[config.mk]
export PLATFORM = asap7
export DESIGN_NAME = wb_stage_flat
export DESIGN_NICKNAME = d
export VERILOG_FILES = /design/src/rtl/wb_stage_if.sv /design/src/rtl/wb_stage.sv /design/src/flat_wrapper.sv
export SDC_FILE = /design/constraint.sdc
export NUM_CORES = 1
export LEC_CHECK = 0
export BUFFER_PORTS_ARGS = -buffer_cell BUFx2_ASAP7_75t_R
export CORE_ASPECT_RATIO = 0.5
export CORE_MARGIN = 1
export CORE_UTILIZATION = 51
export CORNER = BC
export DETAILED_ROUTE_END_ITERATION = 10
export PLACE_DENSITY = 0.85
export SYNTH_ARGS = -nofsm -noshare
export SYNTH_HDL_FRONTEND = slang
export SYNTH_SLANG_ARGS = --single-unit
[constraint.sdc]
# times in ps, capacitances in fF
create_clock -name clk -period 350 [get_ports clk]
set_input_delay 70 -clock clk [delete_from_list [all_inputs] [get_ports clk]]
set_output_delay 70 -clock clk [all_outputs]
set_load 2 [all_outputs]
[src/rtl/wb_stage_if.sv]
// Bus bundle for the dual-issue writeback stage: EX pair and load data in,
// register-file write ports and retired-instruction count out.
interface wb_stage_if #(
  parameter int CNT_W = 32
);
  logic             stall;
  logic             flush;
  logic             ex_valid0;
  logic             ex_valid1;
  logic [4:0]       ex_rd0;
  logic [4:0]       ex_rd1;
  logic [31:0]      ex_result0;
  logic [31:0]      ex_result1;
  logic             ex_load0;
  logic [31:0]      dmem_rdata;
  logic             we;
  logic             we2;
  logic [4:0]       writeaddr;
  logic [4:0]       writeaddr2;
  logic [31:0]      writedata;
  logic [31:0]      writedata2;
  logic [CNT_W-1:0] instret;

  modport master (
    output stall, flush, ex_valid0, ex_valid1, ex_rd0, ex_rd1,
           ex_result0, ex_result1, ex_load0, dmem_rdata,
    input  we, we2, writeaddr, writeaddr2, writedata, writedata2, instret
  );

  modport slave (
    input  stall, flush, ex_valid0, ex_valid1, ex_rd0, ex_rd1,
           ex_result0, ex_result1, ex_load0, dmem_rdata,
    output we, we2, writeaddr, writeaddr2, writedata, writedata2, instret
  );
endinterface

[src/rtl/wb_stage.sv]
// Dual-issue writeback stage: registers the EX pair, drives two register-file
// write ports once per held entry, and counts retired instructions.
module wb_stage #(
  parameter int CNT_W = 32
) (
  input  logic       clk,
  input  logic       rst_n,
  wb_stage_if.slave  bus
);

  typedef struct packed {
    logic        valid;
    logic [4:0]  rd;
    logic [31:0] result;
  } slot_t;

  slot_t            slot0_q, slot0_d;
  slot_t            slot1_q, slot1_d;
  logic             load0_q, load0_d;
  logic             done_q, done_d;
  logic [CNT_W-1:0] instret_q, instret_d;
  logic [1:0]       retire_cnt;
  logic             we2_int;

  always_comb begin
    // NOTE: every always_comb output gets a default first so no path infers a latch.
    slot0_d = slot0_q;
    slot1_d = slot1_q;
    load0_d = load0_q;
    done_d  = done_q;
    if (!bus.stall) begin
      slot0_d = '{valid: bus.ex_valid0 & ~bus.flush, rd: bus.ex_rd0, result: bus.ex_result0};
      slot1_d = '{valid: bus.ex_valid1 & ~bus.flush, rd: bus.ex_rd1, result: bus.ex_result1};
      load0_d = bus.ex_load0;
      done_d  = 1'b0;
    end else begin
      // A held entry has had its one write cycle; block further writes and counting.
      done_d = done_q | slot0_q.valid | slot1_q.valid;
    end

    retire_cnt = {1'b0, slot0_q.valid} + {1'b0, slot1_q.valid};
    instret_d  = done_q ? instret_q : instret_q + CNT_W'(retire_cnt);
  end

  always_ff @(posedge clk or negedge rst_n) begin
    if (!rst_n) begin
      slot0_q   <= '0;
      slot1_q   <= '0;
      load0_q   <= 1'b0;
      done_q    <= 1'b0;
      instret_q <= '0;
    end else begin
      // NOTE: sequential state uses non-blocking assignments so all flops update together.
      slot0_q   <= slot0_d;
      slot1_q   <= slot1_d;
      load0_q   <= load0_d;
      done_q    <= done_d;
      instret_q <= instret_d;
    end
  end

  // Same destination in both slots: the younger slot 1 owns the write.
  assign we2_int        = slot1_q.valid && (slot1_q.rd != 5'd0) && !done_q;
  assign bus.we2        = we2_int;
  assign bus.we         = slot0_q.valid && (slot0_q.rd != 5'd0) && !done_q &&
                          !(we2_int && (slot0_q.rd == slot1_q.rd));
  assign bus.writeaddr  = slot0_q.rd;
  assign bus.writeaddr2 = slot1_q.rd;
  assign bus.writedata  = load0_q ? bus.dmem_rdata : slot0_q.result;
  assign bus.writedata2 = slot1_q.result;
  assign bus.instret    = instret_q;

endmodule

[src/flat_wrapper.sv]
// flat-port wrapper written by rule: the top's interface ports become plain ports
module wb_stage_flat 
#(
  parameter int CNT_W = 32
)
  (clk, rst_n, bus_stall, bus_flush, bus_ex_valid0, bus_ex_valid1, bus_ex_rd0, bus_ex_rd1, bus_ex_result0, bus_ex_result1, bus_ex_load0, bus_dmem_rdata, bus_we, bus_we2, bus_writeaddr, bus_writeaddr2, bus_writedata, bus_writedata2, bus_instret);
  wb_stage_if #(.CNT_W(CNT_W)) bus_i ();
  input  logic clk;
  input  logic rst_n;
  input wire logic [$bits(bus_i.stall)-1:0] bus_stall;
  input wire logic [$bits(bus_i.flush)-1:0] bus_flush;
  input wire logic [$bits(bus_i.ex_valid0)-1:0] bus_ex_valid0;
  input wire logic [$bits(bus_i.ex_valid1)-1:0] bus_ex_valid1;
  input wire logic [$bits(bus_i.ex_rd0)-1:0] bus_ex_rd0;
  input wire logic [$bits(bus_i.ex_rd1)-1:0] bus_ex_rd1;
  input wire logic [$bits(bus_i.ex_result0)-1:0] bus_ex_result0;
  input wire logic [$bits(bus_i.ex_result1)-1:0] bus_ex_result1;
  input wire logic [$bits(bus_i.ex_load0)-1:0] bus_ex_load0;
  input wire logic [$bits(bus_i.dmem_rdata)-1:0] bus_dmem_rdata;
  output wire logic [$bits(bus_i.we)-1:0] bus_we;
  output wire logic [$bits(bus_i.we2)-1:0] bus_we2;
  output wire logic [$bits(bus_i.writeaddr)-1:0] bus_writeaddr;
  output wire logic [$bits(bus_i.writeaddr2)-1:0] bus_writeaddr2;
  output wire logic [$bits(bus_i.writedata)-1:0] bus_writedata;
  output wire logic [$bits(bus_i.writedata2)-1:0] bus_writedata2;
  output wire logic [$bits(bus_i.instret)-1:0] bus_instret;
  assign bus_i.stall = bus_stall;
  assign bus_i.flush = bus_flush;
  assign bus_i.ex_valid0 = bus_ex_valid0;
  assign bus_i.ex_valid1 = bus_ex_valid1;
  assign bus_i.ex_rd0 = bus_ex_rd0;
  assign bus_i.ex_rd1 = bus_ex_rd1;
  assign bus_i.ex_result0 = bus_ex_result0;
  assign bus_i.ex_result1 = bus_ex_result1;
  assign bus_i.ex_load0 = bus_ex_load0;
  assign bus_i.dmem_rdata = bus_dmem_rdata;
  assign bus_we = bus_i.we;
  assign bus_we2 = bus_i.we2;
  assign bus_writeaddr = bus_i.writeaddr;
  assign bus_writeaddr2 = bus_i.writeaddr2;
  assign bus_writedata = bus_i.writedata;
  assign bus_writedata2 = bus_i.writedata2;
  assign bus_instret = bus_i.instret;
  wb_stage #(.CNT_W(CNT_W)) u_core (.clk(clk), .rst_n(rst_n), .bus(bus_i));
endmodule
==> metrics <==
fin crit period=approximately 280 ps; Final ANT Viol Nets=0; Inst Count DP=940; IO Port Bufs=220; xor-xnor portion of the synthesized cell area=0.0637; fraction of registers with async set/reset=1.00; Routed M2 length=~540 um; Final Max Tran Viols=0; Reg clk slew, reported paths=approximately 27 ps; most area-consuming cells after synthesis=DFFASRHQNx1, AND2x2, AO21x1; Avg Cell Area, Syn=around 0.14 um^2; via/cell ratio=~6.3; worst slew pin tran=~170 ps; Adder-Cell Fraction of Synth Area=0.00247; Via Count=a little over 6,000; row cnt=33; Post-Layout Cell Count=around 960; Hold Path Depth=2; most area-hungry cell type in the Yosys netlist=DFFASRHQNx1; M3 WL=850 um; Pwr Density=between 9000 and 10,000 nW/um^2; main flop type after synthesis=DFFASRHQNx1; maxcap violations=0; largest net degree at the start of global routing=68; Max-slew headroom=0.477; routability-driven placement congestion ratio=roughly 0.58; grt ovf=0; placed instance area=about 100 um^2; H-tree lvl count=3; vias in the first global route=roughly 5,900; hold_sp=bus_ex_result1[0]; Netlist cell types=22; RSZ-0062 raised after global routing=false; initial core utilization=0.517; Post-synth top cells=INVx1, AND2x2, DFFASRHQNx1, AO21x1, BUFx2; Seq cells post-synth=110; cells after synthesis=just over 600; CTS resizes=0; core area=between 150 and 200 um^2; postcts setup bufs=0; CP Class=flop to output pin; Max Fclk=about 3500 MHz; fin nets=approximately 1,000; R2R Path Start=u_core.slot1_q[37]; pre-CTS setup slack=approximately 110 ps; CP Launch Type=flop; Synth Cell Area=82.8 um^2; top sig layer=M5; Reg-to-Reg End=u_core.bus.instret[13]; critical path, cell by cell=INVx1 > AO21x1 > BUFx2; post-synthesis simple-gate area fraction=0.185; final std cell area, no fill=just over 100 um^2; die area=220 um^2; Reg2Reg Setup Slack=around 110 ps; largest family of logic cells by synthesized area=simple AND/OR/NAND/NOR gates; Syn-to-layout area delta=24.7%; Worst Path Arrival=approximately 210 ps; Synth top area share=0.504; drt initial violations=roughly 220; # DRC=0; Endpoint, Worst Hold=u_core.bus.writedata2[0]; Fin. Hold Viols=0; crit end category=output pin; CP peak stage delay=61 ps; CTS tree=done; post-synthesis sequential area ratio=0.504; WHS=26.1 ps; outcome=finished clean; Leakage=50.2 nW; I/O pin cnt=around 220; CTS Buffer Depth=2; total track usage=0.0963; r2r worst-path depth=6; final worst slack=~68 ps; YS warnings=1; M4 wire length=about 170 um; most common cell in the netlist=INVx1; Detail Placement HPWL=1340 um; drt pass-1 iters=4; Die X=around 20 um; Inserted Diodes=0; number of clock sinks=110; Wirelength per Cell=around 1.8 um; Root Driver=BUFx4; Fillers=around 840; chip height=11.0 um; Worst-Skew Late Latency=between 50 and 60 ps; cts hold-fix bufs=0; Final period util=0.806; Worst VDD drop=3.10 mV; share of layout cells above drive strength 1=0.426; CP max FO=33; Hold WC Path Type=input port to flop; Clock Skew=~5.6 ps; final setup fails=0; Compound-Gate Fraction of Synth Area=0.125; total CTS buffers=9; first-pass GRT wire length=2780 um; Worst path slowest cell=INVx1; WL final=1730 um; setup TNS=0 ps; Critical Path RT=approximately 280 ps
## where the power goes
part           total (mW)  switching (mW)  leakage [nW]  internal (mW)
combinational       0.322           0.155          36.4          0.167
clock               0.277           0.165          1.50          0.111
sequential          0.428          0.0280          12.3          0.400
## cells by family (layout without fill, tap and decap cells)
group,after synthesis,in the layout
buffers and inverters,181,354
and+or+nand+nor,167,167
AOI/OAI and AO/OA,116,116
DFF,110,110
xor gates and xnor gates,32,32
adders and majority gates,1,1
other,1,110
## flip-flops by register name, summed over array words and instances, names as in the netlist
signal / flops
u_core.bus.writedata2: 32
u_core.bus.writeaddr: 5
u_core.slot1_q: 1
u_core.bus.instret: 32
u_core.bus.writeaddr2: 5
u_core.done_q: 1
u_core.slot0_q: 33
u_core.load0_q: 1
## cell type report
type                       count  area (um^2)  share of cell area
clock buffer                  11         1.39              0.0134
clock inverter                 5        0.671             0.00650
inverter                     112         4.91              0.0476
multi-input combinational    316         31.1               0.301
sequential                   110         41.7               0.404
tap                           66         1.92              0.0186
tie                          110         4.81              0.0466
timing repair buffer         226         16.7               0.162
## worst max-delay path: cells and delay by family (launching register included)
family	cells	cell delay [ps]
AO/OA/AOI/OAI	1	35
buffers and inverters	2	77
flip-flops	1	46
## cells in the final DEF (no fill, tap or decap), types with 2 or more instances in the layout
cell type / Yosys / routed
BUFx3: 1 / 3
AND2x2: 110 / 110
OR3x1: 14 / 14
XNOR2x2: 22 / 22
OR2x2: 2 / 2
INVx5: 0 / 2
AND3x1: 3 / 3
OAI21x1: 3 / 3
BUFx12: 0 / 2
BUFx6f: 0 / 3
OR5x1: 13 / 13
BUFx2: 68 / 220
AO21x1: 109 / 109
TIEHIx1: 1 / 110
NOR2x1: 5 / 5
XNOR2x1: 10 / 10
AOI21x1: 2 / 2
INVx3: 0 / 2
INVx1: 112 / 111
AND5x1: 2 / 2
OR4x1: 17 / 17
BUFx4: 0 / 9
DFFASRHQNx1: 110 / 110
## how the worst max path moves through the flow
stage | startpoint | to | slack [ps] | depth (start not counted)
after floorplan | u_core.slot1_q[37] | u_core.bus.instret[21] | 123 | 7
after global placement | u_core.slot1_q[37] | u_core.bus.instret[13] | 118 | 6
after detailed placement | u_core.slot1_q[37] | u_core.bus.instret[13] | 112 | 6
after CTS | u_core.load0_q | bus_writedata[28] | 68 | 3
after global routing | u_core.load0_q | bus_writedata[27] | 59 | 3
final | u_core.load0_q | bus_writedata[27] | 68 | 3
## metal layers
| layer | GRT usage | vias to the layer above |
|---|---|---|
| M7 | 0 | - |
| M6 | 0 | 0 |
| M5 | 0.0537 | 0 |
| M4 | 0.0371 | 180 |
| M3 | 0.201 | 426 |
| M2 | 0.182 | 3149 |
| M1 | - | 2289 |
## stage by stage
| stage | power, mW | utilization |
|---|---|---|
| 2_1_floorplan | 0.669 | - |
| 3_3_place_gp | 0.757 | 0.632 |
| 3_5_place_dp | 0.762 | 0.632 |
| 4_1_cts | 1.03 | 0.644 |
| 5_1_grt | 1.06 | 0.644 |
| 6_report | 1.03 | 0.644 |
(Power assumes the default switching activity.)
